Note: the PDK is modified. The flow below ran on ASAP7 with modified .lib files, in which the cells' delays, pin capacitances and power were randomly rescaled. The results are therefore not those of the original ASAP7. The other PDK files (.lef, .gds, wire RC) are unchanged.

$ cat src/rtl/iir_decimator.sv
// iir_decimator: boxcar average + decimate-by-2**DECIM_LOG2 of a signed
// sample stream, results buffered in a show-ahead FIFO on valid/ready.
// Optional macro DECIM_ROUND_EN: round half toward +inf and clamp.
// Ports:
//   clk, reset_n (async, active-low), sync_clr (sync clear of everything)
//   in_valid/in_data   : signed input samples
//   out_valid/out_ready/out_data : averaged results (head of FIFO)
//   fifo_level         : stored result count
//   overflow           : sticky, a result was dropped on a full FIFO
module iir_decimator #(
    parameter int DATA_W     = 16,
    parameter int DECIM_LOG2 = 2,
    parameter int FIFO_DEPTH = 4
) (
    input  logic                          clk,
    input  logic                          reset_n,
    input  logic                          sync_clr,
    input  logic                          in_valid,
    input  logic signed [DATA_W-1:0]      in_data,
    output logic                          out_valid,
    input  logic                          out_ready,
    output logic signed [DATA_W-1:0]      out_data,
    output logic [$clog2(FIFO_DEPTH):0]   fifo_level,
    output logic                          overflow
);

    localparam int SW = DATA_W + DECIM_LOG2;
    localparam int AW = $clog2(FIFO_DEPTH);
    localparam logic [AW:0] FULL = (AW+1)'(FIFO_DEPTH);

    logic signed [SW-1:0]     r_acc;
    logic [DECIM_LOG2-1:0]    r_cnt;
    logic [DATA_W-1:0]        r_mem [FIFO_DEPTH];
    logic [AW-1:0]            r_wptr;
    logic [AW-1:0]            r_rptr;
    logic [AW:0]              r_level;
    logic                     r_ovf;

    logic signed [SW-1:0]     w_sum;
    logic                     w_dump;
    logic [DATA_W-1:0]        w_res;
    logic                     w_pop;
    logic                     w_full;
    logic                     w_wr;
    logic                     w_unused_lsb;

    assign w_sum  = r_acc + {{DECIM_LOG2{in_data[DATA_W-1]}}, in_data};
    // Block ends on the sample taken while cnt sits at N-1.
    assign w_dump = in_valid & (&r_cnt);

`ifdef DECIM_ROUND_EN
    localparam logic [SW:0] HALF = (SW+1)'(1) << (DECIM_LOG2 - 1);

    logic [SW:0]     w_rnd;
    logic [DATA_W:0] w_q;

    // One guard bit so the +half cannot wrap before the shift.
    assign w_rnd = {w_sum[SW-1], w_sum} + HALF;
    assign w_q   = w_rnd[SW:DECIM_LOG2];

    always_comb begin
        w_res = w_q[DATA_W-1:0];
        if (w_q[DATA_W] != w_q[DATA_W-1]) begin
            w_res = w_q[DATA_W] ? {1'b1, {(DATA_W-1){1'b0}}}
                                : {1'b0, {(DATA_W-1){1'b1}}};
        end
    end

    assign w_unused_lsb = ^w_rnd[DECIM_LOG2-1:0];
`else
    // Dropping the low bits is the arithmetic shift.
    assign w_res        = w_sum[SW-1:DECIM_LOG2];
    assign w_unused_lsb = ^w_sum[DECIM_LOG2-1:0];
`endif

    assign w_pop  = out_valid & out_ready;
    assign w_full = (r_level == FULL);
    assign w_wr   = w_dump & (~w_full | w_pop);

    always_ff @(posedge clk or negedge reset_n) begin
        if (!reset_n) begin
            r_acc <= '0;
            r_cnt <= '0;
        end else if (sync_clr) begin
            r_acc <= '0;
            r_cnt <= '0;
        end else if (in_valid) begin
            if (w_dump) begin
                r_acc <= '0;
                r_cnt <= '0;
            end else begin
                r_acc <= w_sum;
                r_cnt <= r_cnt + 1'b1;
            end
        end
    end

    always_ff @(posedge clk or negedge reset_n) begin
        if (!reset_n) begin
            for (int i = 0; i < FIFO_DEPTH; i++) r_mem[i] <= '0;
            r_wptr  <= '0;
            r_rptr  <= '0;
            r_level <= '0;
            r_ovf   <= 1'b0;
        end else if (sync_clr) begin
            r_wptr  <= '0;
            r_rptr  <= '0;
            r_level <= '0;
            r_ovf   <= 1'b0;
        end else begin
            if (w_wr) begin
                r_mem[r_wptr] <= w_res;
                r_wptr        <= r_wptr + 1'b1;
            end
            if (w_pop) r_rptr <= r_rptr + 1'b1;
            if (w_wr && !w_pop)      r_level <= r_level + 1'b1;
            else if (!w_wr && w_pop) r_level <= r_level - 1'b1;
            if (w_dump && w_full && !w_pop) r_ovf <= 1'b1;
        end
    end

    assign out_valid  = (r_level != '0);
    assign out_data   = out_valid ? r_mem[r_rptr] : '0;
    assign fifo_level = r_level;
    assign overflow   = r_ovf;

endmodule

$ cat config.mk
export PLATFORM = asap7
export DESIGN_NAME = iir_decimator
export DESIGN_NICKNAME = d
export VERILOG_FILES = /design/src/rtl/iir_decimator.sv
export SDC_FILE = /design/constraint.sdc
export NUM_CORES = 1
export LEC_CHECK = 0
export ABC_AREA = 1
export ABC_CLOCK_PERIOD_IN_PS = 240
export BC_NLDM_LIB_FILES = /design/modified/asap7sc7p5t_AO_RVT_FF_nldm_211120.lib /design/modified/asap7sc7p5t_INVBUF_RVT_FF_nldm_220122.lib /design/modified/asap7sc7p5t_OA_RVT_FF_nldm_211120.lib /design/modified/asap7sc7p5t_SIMPLE_RVT_FF_nldm_211120.lib /design/modified/asap7sc7p5t_SEQ_RVT_FF_nldm_220123.lib
export BUFFER_PORTS_ARGS = -buffer_cell BUFx3_ASAP7_75t_R
export CELL_PAD_IN_SITES_DETAIL_PLACEMENT = 1
export CELL_PAD_IN_SITES_GLOBAL_PLACEMENT = 1
export CORE_ASPECT_RATIO = 2
export CORE_MARGIN = 0.75
export CORE_UTILIZATION = 50
export CORNER = BC
export DETAILED_ROUTE_END_ITERATION = 8
export GPL_ROUTABILITY_DRIVEN = 0
export GPL_TIMING_DRIVEN = 0
export PLACE_DENSITY = 0.8
export SLEW_MARGIN = 10
export SYNTH_ARGS = -nofsm -noshare
export SYNTH_HDL_FRONTEND = slang
export SYNTH_SLANG_ARGS = --single-unit
export TNS_END_PERCENT = 30
$ cat constraint.sdc
# times in ps, capacitances in fF
create_clock -name clk -period 240 [get_ports clk]
set_input_delay 36 -clock clk [delete_from_list [all_inputs] [get_ports clk]]
set_output_delay 36 -clock clk [all_outputs]
set_load 5 [all_outputs]
$ cat asap7_excerpts/config.mk
# Excerpt of asap7/config.mk
# The design's config.mk overrides what is set with ?=.
export DONT_USE_CELLS          = *x1p*_ASAP7* *xp*_ASAP7*
export DONT_USE_CELLS          += SDF* ICG*
export IO_PLACER_H             ?= M4
export IO_PLACER_V             ?= M5
export PLACE_DENSITY ?= 0.60
export MIN_ROUTING_LAYER       ?= M2
export MIN_CLK_ROUTING_LAYER   ?= M4
export MAX_ROUTING_LAYER       ?= M7
$ cat asap7_excerpts/tech.lef
# Excerpt of asap7/lef/asap7_tech_1x_201209.lef
LAYER M1
  TYPE ROUTING ;
  DIRECTION VERTICAL ;
  PITCH 0.036 ;
  WIDTH 0.018 ;
END M1
LAYER M2
  TYPE ROUTING ;
  DIRECTION HORIZONTAL ;
  WIDTH 0.018 ;
  PITCH 0.045 0.036 ;
END M2
LAYER M3
  TYPE ROUTING ;
  DIRECTION VERTICAL ;
  PITCH 0.036 ;
  WIDTH 0.018 ;
END M3
LAYER M4
  TYPE ROUTING ;
  DIRECTION HORIZONTAL ;
  PITCH 0.048 ;
  WIDTH 0.024 ;
END M4
LAYER M5
  TYPE ROUTING ;
  DIRECTION VERTICAL ;
  PITCH 0.048 ;
  WIDTH 0.024 ;
END M5
LAYER M6
  TYPE ROUTING ;
  DIRECTION HORIZONTAL ;
  PITCH 0.064 ;
  WIDTH 0.032 ;
END M6
LAYER M7
  TYPE ROUTING ;
  DIRECTION VERTICAL ;
  PITCH 0.064 ;
  WIDTH 0.032 ;
  TYPE ROUTING ;
  DIRECTION VERTICAL ;
END M7
# Excerpt of asap7/lef/asap7sc7p5t_28_R_1x_220121a.lef
SITE asap7sc7p5t
  CLASS CORE ;
  SIZE 0.054 BY 0.270 ;
END asap7sc7p5t
$ cat asap7_excerpts/setRC.tcl
# Excerpt of asap7/setRC.tcl
# kohm/um and fF/um, for estimates until the routed wires are extracted.
set_layer_rc -layer M2 -resistance 4.62311E-02 -capacitance 1.84542E-01
set_layer_rc -layer M3 -resistance 3.63251E-02 -capacitance 1.53955E-01
set_layer_rc -layer M4 -resistance 2.03083E-02 -capacitance 1.89434E-01
set_layer_rc -layer M5 -resistance 1.93005E-02 -capacitance 1.71593E-01
set_layer_rc -layer M6 -resistance 1.18619E-02 -capacitance 1.76146E-01
set_layer_rc -layer M7 -resistance 1.25311E-02 -capacitance 1.47030E-01
set_wire_rc -signal -resistance 3.23151E-02 -capacitance 1.73323E-01
set_wire_rc -clock -resistance 5.13971E-02 -capacitance 1.44549E-01
$ cat asap7_excerpts/modified/cells.lib
/* modified .lib (not the original values) */
/* Excerpt of the modified library that the flow read. It holds, for a selection of cell families,
   the type with the most instances after synthesis of the first run. Some cells of the worst setup
   path after synthesis of the first run are included. Some of that path's arcs have their delay
   table, with only the index points near the path's slews and loads. Where several tables fit an
   arc's edges, the slowest sets its delay; tables that set no delay on this path are left out. The
   other tables are samples, cut to their first index points. Units and nominal conditions, the same
   in each file, are given once. Everything else is left out. */
/* /design/modified/asap7sc7p5t_AO_RVT_FF_nldm_211120.lib (modified) */
library (asap7sc7p5t_AO_RVT_FF_nldm_211120) {
  delay_model : table_lookup;
  capacitive_load_unit (1,ff);
  leakage_power_unit : "1pW";
  time_unit : "1ps";
  voltage_unit : "1V";
  nom_voltage : 0.77;
  lu_table_template (delay_template_7x7_x1) {
    variable_1 : input_net_transition;
    variable_2 : total_output_net_capacitance;
  }
  power_lut_template (power_template_7x7_x1) {
    variable_1 : input_transition_time;
    variable_2 : total_output_net_capacitance;
  }
  cell (AO21x1_ASAP7_75t_R) {
    area : 0.08748;
    leakage_power () {
      value : 93.4972;
    }
    pin (Y) {
      direction : output;
      function : "(A1 * A2) + (B)";
      internal_power () {
        related_pin : "B";
        when : "(!A1 * !A2)";
        rise_power (power_template_7x7_x1) {
          index_1 ("5, 10");
          index_2 ("0.72, 1.44");
          values ( \
            "0.123317, 0.129119", \
            "0.117396, 0.12217" \
          );
        }
      }
    }
    pin (A1) {
      direction : input;
      capacitance : 0.80601;
    }
    pin (A2) {
      direction : input;
      capacitance : 0.824425;
    }
    pin (B) {
      direction : input;
      capacitance : 0.824802;
    }
  }
  cell (AO22x1_ASAP7_75t_R) {
    area : 0.13122;
    pin (Y) {
      direction : output;
      function : "(A1 * A2) + (B1 * B2)";
      timing () {
        related_pin : "B1";
        timing_sense : positive_unate;
        timing_type : combinational;
        when : "(!A1 * A2 * B2)";
        cell_rise (delay_template_7x7_x1) {
          index_1 ("5, 10, 20");
          index_2 ("0.72, 1.44");
          values ( \
            "11.5679, 13.4996", \
            "12.2704, 14.1984", \
            "13.5765, 15.5169" \
          );
        }
      }
    }
    pin (A1) {
      direction : input;
      capacitance : 0.539657;
    }
    pin (A2) {
      direction : input;
      capacitance : 0.586421;
    }
    pin (B1) {
      direction : input;
      capacitance : 0.571332;
    }
    pin (B2) {
      direction : input;
      capacitance : 0.605968;
    }
  }
}
/* /design/modified/asap7sc7p5t_INVBUF_RVT_FF_nldm_220122.lib (modified) */
library (asap7sc7p5t_INVBUF_RVT_FF_nldm_211120) {
  lu_table_template (delay_template_7x7_x1) {
    variable_1 : input_net_transition;
    variable_2 : total_output_net_capacitance;
  }
  cell (BUFx2_ASAP7_75t_R) {
    area : 0.0729;
    leakage_power () {
      value : 80.0203;
    }
    pin (Y) {
      direction : output;
      function : "A";
      timing () {
        related_pin : "A";
        timing_sense : positive_unate;
        timing_type : combinational;
        cell_rise (delay_template_7x7_x1) {
          index_1 ("5, 10, 20");
          index_2 ("1.44, 2.88");
          values ( \
            "11.1647, 13.1768", \
            "12.5062, 14.5133", \
            "14.8837, 16.8782" \
          );
        }
      }
    }
    pin (A) {
      direction : input;
      capacitance : 0.496256;
    }
  }
  cell (INVx1_ASAP7_75t_R) {
    area : 0.04374;
    leakage_power () {
      value : 36.204;
    }
    pin (Y) {
      direction : output;
      function : "!A";
      timing () {
        related_pin : "A";
        timing_sense : negative_unate;
        timing_type : combinational;
        cell_fall (delay_template_7x7_x1) {
          index_1 ("10, 20");
          index_2 ("0.72, 1.44, 2.88");
          values ( \
            "6.14685, 8.25418, 11.8245", \
            "7.73906, 10.5666, 14.9333" \
          );
        }
      }
    }
    pin (A) {
      direction : input;
      capacitance : 0.676879;
    }
  }
}
/* /design/modified/asap7sc7p5t_OA_RVT_FF_nldm_211120.lib (modified) */
library (asap7sc7p5t_OA_RVT_FF_nldm_211120) {
  lu_table_template (delay_template_7x7_x1) {
    variable_1 : input_net_transition;
    variable_2 : total_output_net_capacitance;
  }
  power_lut_template (power_template_7x7_x1) {
    variable_1 : input_transition_time;
    variable_2 : total_output_net_capacitance;
  }
  cell (OAI21x1_ASAP7_75t_R) {
    area : 0.11664;
    leakage_power () {
      value : 113.553;
    }
    pin (Y) {
      direction : output;
      function : "(!A1 * !A2) + (!B)";
      timing () {
        related_pin : "A1";
        timing_sense : negative_unate;
        timing_type : combinational;
        cell_rise (delay_template_7x7_x1) {
          index_1 ("5, 10, 20");
          index_2 ("0.72, 1.44");
          values ( \
            "5.33687, 6.67803", \
            "6.39066, 7.71078", \
            "8.14933, 9.78215" \
          );
        }
      }
      internal_power () {
        related_pin : "B";
        when : "(!A1 * A2)";
        rise_power (power_template_7x7_x1) {
          index_1 ("5, 10, 20");
          index_2 ("0.72, 1.44");
          values ( \
            "0.390048, 0.39759", \
            "0.381012, 0.385563", \
            "0.38112, 0.384574" \
          );
        }
      }
    }
    pin (A1) {
      direction : input;
      capacitance : 1.52423;
    }
    pin (A2) {
      direction : input;
      capacitance : 1.32707;
    }
    pin (B) {
      direction : input;
      capacitance : 1.69603;
    }
  }
}
/* /design/modified/asap7sc7p5t_SIMPLE_RVT_FF_nldm_211120.lib (modified) */
library (asap7sc7p5t_SIMPLE_RVT_FF_nldm_250407) {
  lu_table_template (delay_template_7x7) {
    variable_1 : input_net_transition;
    variable_2 : total_output_net_capacitance;
  }
  cell (AND2x2_ASAP7_75t_R) {
    area : 0.08748;
    cell_leakage_power : 63.9726;
    leakage_power () {
      value : 63.9726;
    }
    pin (Y) {
      direction : output;
      function : "(A * B)";
      timing () {
        related_pin : "A";
        timing_sense : positive_unate;
        timing_type : combinational;
        cell_rise (delay_template_7x7) {
          index_1 ("5, 10, 20");
          index_2 ("1.44, 2.88");
          values ( \
            "9.08908, 10.6454", \
            "9.69575, 11.2506", \
            "10.7785, 12.3415" \
          );
        }
      }
    }
    pin (A) {
      direction : input;
      capacitance : 0.492008;
    }
    pin (B) {
      direction : input;
      capacitance : 0.502;
    }
  }
  cell (FAx1_ASAP7_75t_R) {
    area : 0.20412;
    pin (CON) {
      direction : output;
      function : "(!A * !B) + (!A * !CI) + (!B * !CI)";
      timing () {
        related_pin : "CI";
        timing_sense : negative_unate;
        timing_type : combinational;
        when : "(!A * B)";
        cell_rise (delay_template_7x7) {
          index_1 ("10, 20, 40");
          index_2 ("0.72, 1.44");
          values ( \
            "11.1752, 14.1056", \
            "13.4864, 16.4038", \
            "17.2782, 20.8257" \
          );
        }
      }
    }
    pin (SN) {
      direction : output;
      function : "(A * B * !CI) + (A * !B * CI) + (!A * B * CI) + (!A * !B * !CI)";
    }
    pin (A) {
      direction : input;
      capacitance : 1.96155;
    }
    pin (B) {
      direction : input;
      capacitance : 2.1523;
    }
    pin (CI) {
      direction : input;
      capacitance : 1.58524;
    }
  }
  cell (MAJx2_ASAP7_75t_R) {
    area : 0.13122;
    cell_leakage_power : 186.66;
    leakage_power () {
      value : 186.66;
    }
    pin (Y) {
      direction : output;
      function : "(A * B) + (A * C) + (B * C)";
    }
    pin (A) {
      direction : input;
      capacitance : 0.633685;
    }
    pin (B) {
      direction : input;
      capacitance : 1.20067;
    }
    pin (C) {
      direction : input;
      capacitance : 1.03398;
    }
  }
  cell (NAND2x1_ASAP7_75t_R) {
    area : 0.08748;
    cell_leakage_power : 78.1344;
    leakage_power () {
      value : 78.1344;
    }
    pin (Y) {
      direction : output;
      function : "(!A) + (!B)";
      timing () {
        related_pin : "B";
        timing_sense : negative_unate;
        timing_type : combinational;
        cell_rise (delay_template_7x7) {
          index_1 ("5, 10, 20, 40");
          index_2 ("0.72, 1.44, 2.88, 5.76");
          values ( \
            "4.92139, 6.56655, 9.69899, 15.7705", \
            "6.16506, 7.83395, 10.9733, 17.0873", \
            "7.9365, 10.1436, 13.6392, 19.7645", \
            "10.5305, 13.4221, 18.0111, 25.1903" \
          );
        }
      }
    }
    pin (A) {
      direction : input;
      capacitance : 0.949502;
    }
    pin (B) {
      direction : input;
      capacitance : 0.950884;
    }
  }
  cell (NOR2x1_ASAP7_75t_R) {
    area : 0.08748;
    cell_leakage_power : 64.2221;
    leakage_power () {
      value : 64.2221;
    }
    pin (Y) {
      direction : output;
      function : "(!A * !B)";
      timing () {
        related_pin : "A";
        timing_sense : negative_unate;
        timing_type : combinational;
        cell_rise (delay_template_7x7) {
          index_1 ("5, 10");
          index_2 ("0.72, 1.44");
          values ( \
            "5.35426, 6.84497", \
            "6.316, 7.85429" \
          );
        }
      }
    }
    pin (A) {
      direction : input;
      capacitance : 1.41627;
    }
    pin (B) {
      direction : input;
      capacitance : 1.43545;
    }
  }
  cell (OR2x2_ASAP7_75t_R) {
    area : 0.08748;
    cell_leakage_power : 111.071;
    leakage_power () {
      value : 111.071;
    }
    pin (Y) {
      direction : output;
      function : "(A) + (B)";
    }
    pin (A) {
      direction : input;
      capacitance : 0.683202;
    }
    pin (B) {
      direction : input;
      capacitance : 0.68073;
    }
  }
  cell (OR4x1_ASAP7_75t_R) {
    area : 0.10206;
    pin (Y) {
      direction : output;
      function : "(A) + (B) + (C) + (D)";
      timing () {
        related_pin : "A";
        timing_sense : positive_unate;
        timing_type : combinational;
        cell_fall (delay_template_7x7) {
          index_1 ("10, 20, 40");
          index_2 ("0.72, 1.44, 2.88");
          values ( \
            "17.2893, 19.4772, 23.0482", \
            "19.3449, 21.5221, 25.0895", \
            "23.0517, 25.3057, 28.9372" \
          );
        }
      }
    }
    pin (A) {
      direction : input;
      capacitance : 0.781747;
    }
    pin (B) {
      direction : input;
      capacitance : 0.730238;
    }
    pin (C) {
      direction : input;
      capacitance : 0.728677;
    }
    pin (D) {
      direction : input;
      capacitance : 0.750227;
    }
  }
  cell (TIEHIx1_ASAP7_75t_R) {
    area : 0.04374;
    cell_leakage_power : 0.838901;
    leakage_power () {
      value : 0.838901;
    }
    pin (H) {
      direction : output;
      function : "1";
    }
  }
  cell (XNOR2x1_ASAP7_75t_R) {
    area : 0.17496;
    cell_leakage_power : 212.351;
    leakage_power () {
      value : 212.351;
    }
    pin (Y) {
      direction : output;
      function : "(A * B) + (!A * !B)";
    }
    pin (A) {
      direction : input;
      capacitance : 1.78209;
    }
    pin (B) {
      direction : input;
      capacitance : 1.80119;
    }
  }
  cell (XOR2x2_ASAP7_75t_R) {
    area : 0.16038;
    pin (Y) {
      direction : output;
      function : "(A * !B) + (!A * B)";
      timing () {
        related_pin : "B";
        timing_sense : non_unate;
        timing_type : combinational;
        cell_rise (delay_template_7x7) {
          index_1 ("5, 10, 20");
          index_2 ("1.44, 2.88, 5.76");
          values ( \
            "23.0436, 25.5833, 29.9293", \
            "24.6303, 27.1773, 31.5123", \
            "27.5017, 30.0464, 34.3837" \
          );
        }
      }
    }
    pin (A) {
      direction : input;
      capacitance : 1.05558;
    }
    pin (B) {
      direction : input;
      capacitance : 1.14664;
    }
  }
}
/* /design/modified/asap7sc7p5t_SEQ_RVT_FF_nldm_220123.lib (modified) */
library (asap7sc7p5t_SEQ_RVT_FF_nldm_220123) {
  lu_table_template (delay_template_7x7) {
    variable_1 : input_net_transition;
    variable_2 : total_output_net_capacitance;
  }
  power_lut_template (passive_power_template_7x1) {
    variable_1 : input_transition_time;
  }
  cell (DFFASRHQNx1_ASAP7_75t_R) {
    area : 0.37908;
    leakage_power () {
      value : 154.444;
    }
    pin (QN) {
      direction : output;
      function : "IQN";
      timing () {
        related_pin : "CLK";
        timing_sense : non_unate;
        timing_type : rising_edge;
        cell_rise (delay_template_7x7) {
          index_1 ("5, 10");
          index_2 ("1.44, 2.88, 5.76, 11.52");
          values ( \
            "31.9759, 36.5813, 44.2269, 57.2327", \
            "33.1808, 37.7884, 45.4324, 58.4674" \
          );
        }
      }
    }
    pin (CLK) {
      direction : input;
      capacitance : 0.553467;
      internal_power () {
        when : "(!D * !RESETN * !SETN * !QN)";
        rise_power (passive_power_template_7x1) {
          index_1 ("5, 10");
          values ( \
            "0.30774, 0.303287" \
          );
        }
      }
    }
    pin (D) {
      direction : input;
      capacitance : 0.685772;
    }
    pin (RESETN) {
      direction : input;
      capacitance : 0.8832;
    }
    pin (SETN) {
      direction : input;
      capacitance : 1.28091;
    }
    ff (IQN,IQNN) {
      clear : "!SETN";
      clocked_on : "CLK";
      next_state : "!D";
      preset : "!RESETN";
    }
  }
}
Results with the modified .lib:
# Yosys cells after proc, flatten, opt, wreduce, memory -nomap -nowiden
# Index checks and enable logic that the tools add are counted.
dict set report op_classes {
  muxes 22
  add_sub_neg 6
  n_mul 0
  n_shift 0
  bitwise_logic 8
  order_cmp 3
  div 0
  eq_ne 1
  reduce_logical 15
}
# operator count
set op_table {}
lappend op_table {{64-bit bitwise mux} 1}
lappend op_table {{16-bit two-way mux} 4}
lappend op_table {{18-bit two-way mux} 3}
lappend op_table {{16-bit binary-select mux with 2-bit select} 1}
lappend op_table {{16-bit demux with 2-bit select} 1}
lappend op_table {{18-bit adder} 1}
lappend op_table {{2-bit two-way mux} 7}
lappend op_table {{3-bit two-way mux} 3}
lappend op_table {{2-bit nonzero test} 4}
lappend op_table {{2-bit by 1-bit adder with 2-bit output, second input constant} 3}
lappend op_table {{3-bit >= comparator, second input constant} 2}
lappend op_table {{2-bit NOT with 3-bit output} 2}
lappend op_table {{3-bit nonzero test} 2}
lappend op_table {{1-bit logical AND} 5}
lappend op_table {{2-bit AND reduction} 2}
lappend op_table {{3-bit by 1-bit adder with 3-bit output, second input constant} 1}
lappend op_table {{1-bit bitwise AND} 3}
lappend op_table {{3-bit == test, second input constant} 1}
lappend op_table {{3-bit by 1-bit less-than comparator with 1-bit output, second input constant} 1}
lappend op_table {{3-bit by 1-bit subtractor with 3-bit output, second input constant} 1}
lappend op_table {{1-bit logical NOT} 2}
lappend op_table {{1-bit two-way mux} 2}
lappend op_table {{1-bit NOT} 2}
lappend op_table {{1-bit OR} 1}
dict set report totals {
  latchBits 0
  elab_cells 65
  ff_bits 92
  in_bits 21
  romBits 0
  ram_bits 0
  n_memories 0
}

# Longest topological paths before layout
# Gate-level depths: netlist of the first run.
dict set report logic_depth {
  depth_word 9
  ltp_mapped 14
  depth_no_buf 14
}

# Least setup slack after synthesis of the first run
# OpenSTA, ideal clock, no wires.
dict set report synth_path {
  path_type {register to register}
  from {reg r_level[0] (netlist: fifo_level[0])}
  to {reg r_level[2] (netlist: fifo_level[2])}
  arrival_time_ps 193.9
  stages_incl_launch_ff 11
  setup_time_ps 11.6
  period_less_slack_ps 205.5
  path_buffers 0
  setup_slack_ps 34.5
  cell_sequence {DFFASRHQNx1 INVx2 OR4x1 NAND2x1 INVx1 NAND2x1 INVx1 FAx1 XNOR2x2 XOR2x2 AO22x1}
}
dict set report synth_via {
  elab_chain_len 7
  word_cells_on_any_way 16
  cone_classes {2 x add/sub; 1 x eq/ne; 3 x mux; 4 x bitwise; 6 x reduce/logical}
}
# item line
set synth_rtl {}
lappend synth_rtl {{from (decl)} 36} ;# logic [AW:0] r_level;
lappend synth_rtl {{from (signal assigned)} 116} ;# if (w_wr && !w_pop) r_level <= r_level + 1'b1;
lappend synth_rtl {{from (signal assigned)} 117} ;# else if (!w_wr && w_pop) r_level <= r_level - 1'b1;
lappend synth_rtl {{3-bit nonzero test / 3-bit == test (equally long branches)} {122, 77}}
lappend synth_rtl {{1-bit bitwise AND / 1-bit NOT (equally long branches)} {76, 78}}
lappend synth_rtl {{1-bit OR} 78} ;# assign w_wr = w_dump & (~w_full | w_pop);
lappend synth_rtl {{1-bit bitwise AND} 78}
lappend synth_rtl {{1-bit logical AND / 1-bit logical NOT (equally long branches)} {116, 117}}
lappend synth_rtl {{3-bit two-way mux / 1-bit logical AND (equally long branches)} {116, 117}}
lappend synth_rtl {{3-bit two-way mux / 3-bit nonzero test (equally long branches)} -}
# Parallel ways exist; a longest one is shown, timed or not. The select of a mux whose other input is x is not followed.
# A chain may end at the register's enable or synchronous reset.

# Worst setup path in the final report of the first run
dict set report layout_path {
  from {reg r_level[0] (netlist: fifo_level[0])}
  to {out out_data[9]}
}
dict set report layout_via {
  elab_chain_len 2
}
# item line
set layout_rtl {}
lappend layout_rtl {{3-bit nonzero test} 122} ;# assign out_valid = (r_level != '0);
lappend layout_rtl {{16-bit two-way mux} 123} ;# assign out_data = out_valid ? r_mem[r_rptr] : '0;
lappend layout_rtl {{to (decl)} 22} ;# output logic signed [DATA_W-1:0] out_data,
# No other way between the ends.

# The excerpt's cells in the synthesized netlist of the first run
# cell_type count total_area_um2
set synth_cell_usage {}
lappend synth_cell_usage {AO21x1 112 9.798}
lappend synth_cell_usage {DFFASRHQNx1 92 34.875}
lappend synth_cell_usage {OAI21x1 63 7.348}
lappend synth_cell_usage {INVx1 58 2.537}
lappend synth_cell_usage {NAND2x1 43 3.762}
lappend synth_cell_usage {AND2x2 42 3.674}
lappend synth_cell_usage {NOR2x1 29 2.537}
lappend synth_cell_usage {OR2x2 17 1.487}
lappend synth_cell_usage {BUFx2 16 1.166}
lappend synth_cell_usage {XNOR2x1 11 1.925}
lappend synth_cell_usage {XOR2x2 5 0.802}
lappend synth_cell_usage {AO22x1 4 0.525}
lappend synth_cell_usage {MAJx2 3 0.394}
lappend synth_cell_usage {FAx1 2 0.408}
lappend synth_cell_usage {OR4x1 1 0.102}
lappend synth_cell_usage {TIEHIx1 1 0.044}
lappend synth_cell_usage {{other types (19)} 128 14.726}
lappend synth_cell_usage {{all cells} 627 86.109}

# Slew, load and delay along the worst setup path after synthesis of the first run
# OpenSTA, ideal clock, no wires.
dict set report synth_launch {
  path_type {register to register}
  launch_clock_arrival_ps 0.0
}
# cell_type pins edges input_slew_ps fanout load_fF cell_delay_ps t_out_ps
set synth_arcs {}
lappend synth_arcs {DFFASRHQNx1 {CLK to QN} {rise to rise} 0.0 5 5.08 41.2 41.2}
lappend synth_arcs {INVx2 {A to Y} {rise to fall} 31.6 3 6.30 18.0 59.2}
lappend synth_arcs {OR4x1 {A to Y} {fall to fall} 22.9 2 1.52 22.3 81.5}
lappend synth_arcs {NAND2x1 {B to Y} {fall to rise} 10.8 3 1.81 8.8 90.3}
lappend synth_arcs {INVx1 {A to Y} {rise to fall} 12.6 1 0.95 7.3 97.6}
lappend synth_arcs {NAND2x1 {B to Y} {fall to rise} 8.4 4 3.17 11.2 108.8}
lappend synth_arcs {INVx1 {A to Y} {rise to fall} 19.8 1 1.59 11.0 119.8}
lappend synth_arcs {FAx1 {CI to CON} {fall to rise} 13.2 1 1.08 13.4 133.1}
lappend synth_arcs {XNOR2x2 {B to Y} {rise to fall} 23.3 1 1.14 26.7 159.9}
lappend synth_arcs {XOR2x2 {B to Y} {fall to rise} 7.7 1 0.57 22.4 182.2}
lappend synth_arcs {AO22x1 {B1 to Y} {rise to rise} 6.3 1 0.69 11.7 193.9}
dict set report synth_path_end {
  arrival_time_ps 193.9
  t_required_ps 228.4
  setup_slack_ps 34.5
}

Results with the modified .lib:
==> run metrics, run 1 <==
Worst-path clk slew=19 ps; detailed-route DRC error count=0; Post-synth top flop=DFFASRHQNx1; number of global-route vias before repair=6025; Pleak=56.6 nW; worst vdd ir=0.00726 V; Final Util=58.6%; flops & latches, synth=92; synth cell count leaders=112 x AO21x1, 92 x DFFASRHQNx1, 63 x OAI21x1; Setup TNS Final=0 ps; critical path type=flip-flop to output pin; number of library cell types mapped by synthesis=35; unrepaired setup endpoints after global routing=no; total congestion overflow=0; Port Buffers=39; Inst Count DP=894; Nets=791; Root Buffer=BUFx4; Mapped Area=86.1 um^2; status=finished clean; final WL=1.91 mm; FMAX=4.43 GHz; largest cells by area after synthesis=DFFASRHQNx1 41%, AO21x1 11%, OAI21x1 8.5%; synth warn=1; CTS tree=built; worst slew pin tran=160 ps; cell with the most instances after synthesis=AO21x1; synthesized area per cell=0.137 um^2; Syn Inst Count=627; HP Class=input port to asynchronous set/reset pin; pre-CTS setup slack=25.1 ps; overall power=2.37 mW; Final Instance Count excl. Fillers=908; ant diodes=0; vias per inst=6.46; drt first pass iters=4; Initial Utilization=50.8%; Layout area overhead=15.4%; Yosys top cell area share=40.5%; hold_buf cts=0; setup ws final=14.1 ps; Die Y-Extent=20.1 um; GRT Overall Usage=11.5%; DR vias=5864; Layout Skew=3.36 ps; die width=10.8 um; Clock Sinks=92; Final Max Slew Viols=0; Post-DRT Antenna Nets=0; final hold violations=0; fraction of layout cells with a size suffix above 1=26.0%; TritonCTS Buffers=9; post-DP HPWL=1.55 mm; PD cells=23900 mW/mm^2; Row Count=68; Final period util=94.1%; Seq/Total Area, Yosys=40.5%; Clock Latency Late Sink=42 ps; Rel. slew slack=49.9%; Core ar.=170 um^2; Top-Level Pins=42; Startpoint Class=flip-flop; Fillers=1281; asr flop ratio synth=100%; drt wl/cell=2.10 um; crit path DAT=190 ps; Max Cap Viol=0; setup violators final=0; CP required=204 ps; H-tree lvl count=3; R2R Setup Slk=24 ps; Tmin final=226 ps; Detailed Route Iter0 Violations=115; CP Capture Type=output pin; die area=216 um^2; area leader, netlist=DFFASRHQNx1; global-route wire length before repair=3.06 mm; Crit Path Max Fanout=10; largest net degree at the start of global routing=54; clk buf depth=2
==> state kept, by name, indices dropped and copies added, names as in the netlist <==
name / count
r_wptr: 2
r_cnt: 2
r_rptr: 2
r_acc: 18
fifo_level: 3
overflow: 1
r_mem: 64
==> per-stage QoR <==
step	area (um^2)	hold WS, ps
floorplan	90.1	22.6
global placement	97.5	35.4
detailed placement	97.8	35.6
CTS	99.5	7.33
global route	99.4	4.95
finish	99.4	3.50
==> kinds of logic (layout without fill, tap and decap cells) <==
| group | after synthesis | count (layout) | synth area share (%) |
|---|---|---|---|
| buffers and inverters | 102 | 156 | 6.98 |
| other | 1 | 92 | 0.0508 |
| adders and majority gates | 5 | 5 | 0.931 |
| and+or+nand+nor | 167 | 167 | 18.6 |
| AOI/OAI and AO/OA | 234 | 234 | 28.0 |
| xor gates and xnor gates | 26 | 26 | 5.03 |
| DFF | 92 | 92 | 40.5 |
==> metal layers <==
metal | GRT usage, % | routed length (um) | part of all wire (%) | up-vias
M5 | 3.46 | 48 | 2.5 | 0
M1 | - | - | - | 2234
M7 | 0 | 0 | 0 | -
M4 | 1.44 | 89 | 4.7 | 41
M6 | 0 | 0 | 0 | 0
M3 | 28.2 | 1170 | 61 | 227
M2 | 21.5 | 598 | 31 | 3362
==> cell type report <==
type	count	area, um^2	share of cell area [%]
Buffer	31	2.67	2.68
Clock buffer	14	1.59	1.60
Clock inverter	1	0.0729	0.0733
Inverter	70	3.28	3.30
Multi-Input combinational cell	432	45.2	45.5
Sequential cell	92	34.9	35.1
Tap cell	136	3.97	3.99
Tie cell	92	4.02	4.05
Timing Repair Buffer	40	3.73	3.76
==> where the power goes <==
group / switching (mW) / internal, mW
clock network: 0.201 / 0.124
registers: 0.0966 / 0.592
logic: 0.836 / 0.522
total: 1.13 / 1.24
==> cells in the final DEF, fill, tap and decap left out, types with 10 or more instances in the layout <==
cell and n:
AND2x2 42, AND3x1 12, AO21x1 112, AOI21x1 38, BUFx2 15, BUFx3 52, DFFASRHQNx1 92, INVx1 57
INVx2 11, NAND2x1 43, NAND2x2 10, NOR2x1 29, OAI21x1 63, OR2x2 17, TIEHIx1 92, XNOR2x1 11
XNOR2x2 10
==> critical path, cell delays in order (launching register included) <==
cell and delay [ps]:
DFFASRHQNx1 47, AND3x1 14, BUFx4f 17, BUFx2 35, AOI21x1 11, BUFx3 16
==> repair_timing <==
item / CTS / global route
setup buffers: 0 / 0
gates resized for setup: 1 / 0
endpoints found under the setup margin: 10 / 6
==> worst paths after layout <==
check                                endpoint  cells past startpoint           from
worst max-delay path              out_data[9]                      5  fifo_level[0]
worst min-delay path                r_mem[42]                      1        reset_n
worst max register to register  fifo_level[2]                     10  fifo_level[0]
worst min register to register      r_mem[39]                      2      r_mem[39]
max in group asynchronous           r_rptr[1]                      2        reset_n
min in group clk                    r_rptr[1]                      3       sync_clr
Note: power is estimated with default switching activity, not from simulation.
==> inputs of run 2 (changes only) <==
--- a/config.mk
+++ b/config.mk
@@ -8,3 +8,3 @@
 export ABC_AREA = 1
-export ABC_CLOCK_PERIOD_IN_PS = 240
+export ABC_CLOCK_PERIOD_IN_PS = 218
 export BC_NLDM_LIB_FILES = /design/modified/asap7sc7p5t_AO_RVT_FF_nldm_211120.lib /design/modified/asap7sc7p5t_INVBUF_RVT_FF_nldm_220122.lib /design/modified/asap7sc7p5t_OA_RVT_FF_nldm_211120.lib /design/modified/asap7sc7p5t_SIMPLE_RVT_FF_nldm_211120.lib /design/modified/asap7sc7p5t_SEQ_RVT_FF_nldm_220123.lib
@@ -20,2 +20,3 @@
 export GPL_TIMING_DRIVEN = 0
+export MAX_ROUTING_LAYER = M5
 export PLACE_DENSITY = 0.8
==> constraint.sdc (replaced) <==
# times in ps, capacitances in fF
create_clock -name clk -period 218 [get_ports clk]
set_input_delay 0 -clock clk [delete_from_list [all_inputs] [get_ports clk]]
set_output_delay 0 -clock clk [all_outputs]
set_load 5 [all_outputs]
Results with the modified .lib:
==> run 2 against run 1 <==
  * Clock power up 10%
  * Via count grew 2.1%
  * Routed wire length up 2.0%
  * Sequential cell count unchanged
  * Sequential power is 9.6% higher
  * Core utilization up 1.2 points
  * Combinational power grew 12%
  * Hold slack lost 0.13 ps
  * Critical path depth is 5 higher
  * Clock skew increased by 0.18 ps
  * Count of clock-buffer cells in the layout stayed put
  * Non-clock buffer count is 27 higher
  * Largest cell class unchanged
==> run metrics, run 2 (same netlist as run 1, synthesis figures left out) <==
HP Class=input port to flip-flop; Slowest-stage cell, CP=DFFASRHQNx1; reg2reg path depth=10 (unchanged); R2R Setup Slk=8 ps (-16 ps); Row Count=68 (unchanged); Hold Slack=3.37 ps (-0.127 ps); drt wl/cell=2.09 um (-0.91%); Crit Path Max Fanout=9 (-1); final WL=1.95 mm (+2.0%); worst vdd ir=0.00805 V (+11%); CP required=251 ps (+47 ps); Top-Level Pins=42 (unchanged); vias per inst=6.40 (-0.85%); commonest non-fill, non-tap cells in the layout=112 x AO21x1, 92 x DFFASRHQNx1, 92 x TIEHIx1, 63 x OAI21x1, 57 x INVx1; GRT Overall Usage=15.2% (+3.7 points); Largest register FFs=64 (unchanged); global-route wire length before repair=3.11 mm (+1.7%); setup ws final=8.40 ps (-5.71 ps); reg2reg start=fifo_level[0]; Final period util=96.1%; Port Buffers=39 (unchanged); CTS tree=built; max incr delay on CP=43 ps (-4 ps); Rel. slew slack=40.3% (-9.6 points); Max Cap Viol=0 (unchanged); Nets=818 (+3.4%); register area=34.9 um^2 (unchanged); Clock Sinks=92 (unchanged); crit path to=fifo_level[2]; post-DP HPWL=1.55 mm (unchanged); drt first pass iters=4 (unchanged); M3 routed WL=1.20 mm (+1.8%); Setup TNS Final=0 ps (unchanged); total congestion overflow=0 (unchanged); final hold violations=0 (unchanged); CP Capture Type=flip-flop; DR vias=5987 (+2.1%); Routed M2 length=621 um (+3.8%); Layout area overhead=17.7%; Final Max Slew Viols=0 (unchanged); most flop-heavy register=r_mem; origin of the worst setup path=fifo_level[0]; area of the multi-input gates=45.2 um^2 (unchanged); CP Depth=10 (+5); fraction of layout cells with a size suffix above 1=28.5% (+2.5 points); worst-path cell chain=AND3x1 -> BUFx4f -> NOR2x1 -> INVx1 -> NAND2x1 -> INVx1 -> FAx1 -> XNOR2x2 -> XOR2x2 -> AO22x1; worst path buffer plus inverter count=3 (unchanged); most frequent CP cell=INVx1; clk buf depth=2 (unchanged); critical path type=flip-flop to flip-flop; PD cells=26000 mW/mm^2 (+8.8%); Root Buffer=BUFx4; status=finished clean; unrepaired setup endpoints after global routing=no; ant diodes=0 (unchanged); Fillers=1288 (+0.55%); worst slew pin tran=191 ps (+30.8 ps); Die Y-Extent=20.1 um (unchanged); Worst-path clk slew=19 ps (about the same); Startpoint Class=flip-flop; most common cell after layout, fill and taps aside=AO21x1; Clock Latency Late Sink=43 ps (about the same); Post-DRT Antenna Nets=0 (unchanged); Tmin final=210 ps; largest net degree at the start of global routing=53 (-1.9%); number of global-route vias before repair=6143 (+2.0%); M4 wire len=87 um (-2.2%); overall power=2.63 mW (+11%); Pleak=57.9 nW (+2.2%); pre-CTS setup slack=3.05 ps (-22.1 ps); reg2reg end=fifo_level[2]; detailed-route DRC error count=0 (unchanged); Detailed Route Iter0 Violations=111 (-3.5%); crit path DAT=243 ps (+53 ps); die area=216 um^2 (unchanged); Layout Skew=3.54 ps (+0.177 ps); setup violators final=0 (unchanged); die width=10.8 um (unchanged); Core ar.=170 um^2 (unchanged); H-tree lvl count=3 (unchanged); Top delay family on crit path=XOR/XNOR gates; FMAX=4.77 GHz; TritonCTS Buffers=9 (unchanged); Initial Utilization=50.8% (unchanged)
[run 2: worst register-to-register path: stages (launching register included)]
cell         delay [ps]
DFFASRHQNx1          43
AND3x1               11
BUFx4f               16
NOR2x1               11
INVx1                14
NAND2x1              16
INVx1                13
FAx1                 15
XNOR2x2              27
XOR2x2               23
AO22x1               12
[run 2: power breakdown]
part	internal (mW)	total, mW	switching (mW)	leakage [nW]
combinational	0.590	1.52	0.930	47.6
clock	0.137	0.359	0.222	1.22
sequential	0.652	0.755	0.103	9.04
total	1.38	2.63	1.25	57.9
[run 2: worst min-delay path by stage]
stage,startpoint,end,slack (ps),cells past startpoint
after floorplan,reset_n,fifo_level[0],-13,0
after global placement,sync_clr,r_rptr[1],17,3
after global routing,in_data[0],r_acc[0],1,5
after CTS,in_valid,r_acc[3],2,5
after detailed placement,sync_clr,r_rptr[1],17,3
final,in_data[2],r_acc[3],3,5
[run 2: final cells by class]
class,instances,share of cell area [%]
clock buffers,14,1.57
plain buffers,32,2.70
tie cells,92,3.97
flip-flops and latches,92,34.4
well taps,136,3.91
repair buffers,66,5.58
clock inverters,1,0.0719
inverters,70,3.24
multi-input cells,432,44.6
[run 2: metrics by stage]
stage	cell area, um^2	instances	util (%)
3_5_place_dp	97.8	894	57.7
4_1_cts	101	933	59.7
5_1_grt	101	935	59.8
3_3_place_gp	97.5	893	57.5
6_report	101	935	59.8
2_1_floorplan	90.1	718	-
[run 2: routing by layer]
layer / vias up / part of all wire [%] / GRT usage, %
M1: 2285 / - / -
M3: 206 / 61 / 28.7
M2: 3457 / 32 / 21.9
M6: 0 / 0 / -
M4: 39 / 4.5 / 1.67
M7: - / 0 / -
M5: 0 / 2.3 / 3.18
[run 2: timing repair]
action | in CTS | in global routing
setup endpoints to repair | 0 | 4
endpoints found under the hold margin | 75 | 0
resized for setup | 0 | 1
hold buffers | 24 | 0
setup buffers | 0 | 2
==> inputs of run 3 (changes only) <==
- GPL_TIMING_DRIVEN: 0 -> 1
Results with the modified .lib:
==> run 3 against run 2 <==
  * Combinational power about the same
  * Non-clock buffer count fell by 18
  * Clock skew rose by 0.40 ps
  * Final cell count decreased by 1.8%
  * Cell area down 1.7%
  * Sequential cell count is the same
  * Power shrank 0.72%
  * Count of clock-buffer cells in the layout unchanged
  * Worst setup slack improved by 3.3 ps
  * Critical endpoint unchanged
  * Largest cell class unchanged
  * Largest power group unchanged
==> run metrics, run 3 (same netlist as run 1, synthesis figures left out) <==
status=finished clean; Tmin final=206 ps (-3.28 ps); Final Max Slew Viols=0 (unchanged); reg2reg path depth=10 (unchanged); Clock Sinks=92 (unchanged); Fillers=1294 (+0.47%); CP Capture Type=flip-flop; die width=10.8 um (unchanged); clk buf depth=2 (unchanged); Worst-path clk slew=20 ps (about the same); sw frac=48.1% (+0.48 points); Setup TNS Final=0 ps (unchanged); total congestion overflow=0 (unchanged); CTS tree=built; H-tree lvl count=3 (unchanged); largest net degree at the start of global routing=39 (-26%); CP required=250 ps (-2 ps); drt wl/cell=2.17 um (+4.2%); Row Count=68 (unchanged); Root Buffer=BUFx4; drt first pass iters=3 (-1); Rel. slew slack=61.7% (+21 points); Startpoint Class=flip-flop; post-DP HPWL=1.50 mm (-3.3%); Nets=800 (-2.2%); HP Class=input port to flip-flop; internal power=1.36 mW (-1.6%); Detailed Route Iter0 Violations=109 (-1.8%); Post-CTS Setup Inserts=0 (unchanged); GRT Overall Usage=15.5% (+0.29 points); Largest register FFs=64 (unchanged); Final period util=94.6% (-1.5 points); PD cells=26200 mW/mm^2 (+1.0%); TritonCTS Buffers=9 (unchanged); sequential share of power=28.8% (about the same); DR vias=6009 (+0.37%); Core ar.=170 um^2 (unchanged); detailed-route DRC error count=0 (unchanged); Die Y-Extent=20.1 um (unchanged); Pleak=56.2 nW (-2.9%); vias per inst=6.55 (+2.2%); final hold violations=0 (unchanged); most frequent CP cell=INVx1; die area=216 um^2 (unchanged); Initial Utilization=50.8% (unchanged); final WL=1.99 mm (+2.3%); Post-DRT Antenna Nets=0 (unchanged); commonest non-fill, non-tap cells in the layout=112 x AO21x1, 92 x DFFASRHQNx1, 92 x TIEHIx1, 63 x OAI21x1, 59 x BUFx3; most common cell after layout, fill and taps aside=AO21x1; crit path DAT=238 ps (-5 ps); R2R Setup Slk=12 ps (+3 ps); max incr delay on CP=39 ps (-5 ps); ant diodes=0 (unchanged); fraction of layout cells with a size suffix above 1=26.9% (-1.7 points); worst-path cell chain=BUFx3 -> AND3x1 -> NOR2x1 -> INVx1 -> NAND2x1 -> INVx1 -> FAx1 -> XNOR2x2 -> XOR2x2 -> AO22x1; Clock Latency Late Sink=43 ps (about the same); number of global-route vias before repair=6118 (-0.41%); Top-Level Pins=42 (unchanged); hold depth=5 (unchanged); Switch Pwr=1.26 mW (+0.28%); worst vdd ir=0.00844 V (+5.0%); worst slew pin tran=123 ps (-68.5 ps); Final Util=58.8% (-1.0 points); Layout Skew=3.94 ps (+0.402 ps); FMAX=4.85 GHz (+1.6%); unrepaired setup endpoints after global routing=no; Logic pwr share=57.9% (+0.2 points); Port Buffers=41 (+5.1%); most flop-heavy register=r_mem; setup violators final=0 (unchanged); Slowest-stage cell, CP=DFFASRHQNx1; critical path type=flip-flop to flip-flop; clock power share=13.3% (-0.3 points); Crit Path Max Fanout=4 (-5); Max Cap Viol=0 (unchanged); global-route wire length before repair=3.15 mm (+1.2%); Layout area overhead=15.7%
==> run 3: worst paths after layout <==
path	start	end
worst max-delay path	fifo_level[0]	fifo_level[2]
worst min-delay path	in_data[0]	r_acc[0]
worst max register to register	fifo_level[0]	fifo_level[2]
worst min register to register	r_mem[6]	r_mem[6]
max in group asynchronous	reset_n	r_mem[47]
min in group asynchronous	reset_n	r_mem[11]
==> run 3: layout make-up <==
type,instances,area [um^2],area share [%]
inverters,70,3.27,3.28
clock inverters,2,0.146,0.146
flip-flops and latches,92,34.9,35.0
clock buffers,14,1.41,1.42
multi-input cells,432,45.2,45.3
well taps,136,3.97,3.98
tie cells,92,4.02,4.04
repair buffers,80,6.78,6.80
==> run 3: power groups by stage <==
stage          sequential (mW)  combinational [mW]  clock, mW
6_report                 0.753                1.52      0.347
5_1_grt                  0.760                1.57      0.369
4_1_cts                  0.753                1.52      0.350
3_5_place_dp             0.767                1.51          0
3_3_place_gp             0.761                1.48          0
2_1_floorplan            0.759                1.22          0
==> run 3: per-layer routing <==
| metal | GRT usage, % | wire (um) | up-vias |
|---|---|---|---|
| M1 | - | - | 2248 |
| M2 | 21.8 | 609 | 3500 |
| M3 | 30.0 | 1240 | 224 |
| M4 | 1.88 | 105 | 37 |
| M5 | 2.56 | 35 | 0 |
| M6 | - | 0 | 0 |
| M7 | - | 0 | - |
==> run 3: metrics by stage <==
| stage | total power, mW | cells | worst slack (ps) | hold slack (ps) | area, um^2 |
|---|---|---|---|---|---|
| finish | 2.61 | 918 | 11.7 | 3.54 | 99.7 |
| global placement | 2.24 | 879 | 26.6 | 8.58 | 96.4 |
| CTS | 2.62 | 918 | 13.0 | 1.86 | 99.7 |
| floorplan | 1.98 | 718 | 12.5 | -13.4 | 90.1 |
| detailed placement | 2.27 | 879 | 17.1 | 8.57 | 96.4 |
| global route | 2.70 | 918 | 6.24 | 1.51 | 99.7 |
==> run 3: worst max-delay path: cells and delay by family (launching register included) <==
kind,cells,cell delay (ps)
AO/OA/AOI/OAI,1,13
XOR/XNOR,2,51
adder cells (fa/ha/maj),1,14
buffers and inverters,3,42
flip-flops,1,39
AND/OR/NAND/NOR,3,34
==> run 3: timing repair <==
item,CTS,global route
resized for setup,0,0
hold buffers,23,0
endpoints found under the hold margin,79,0
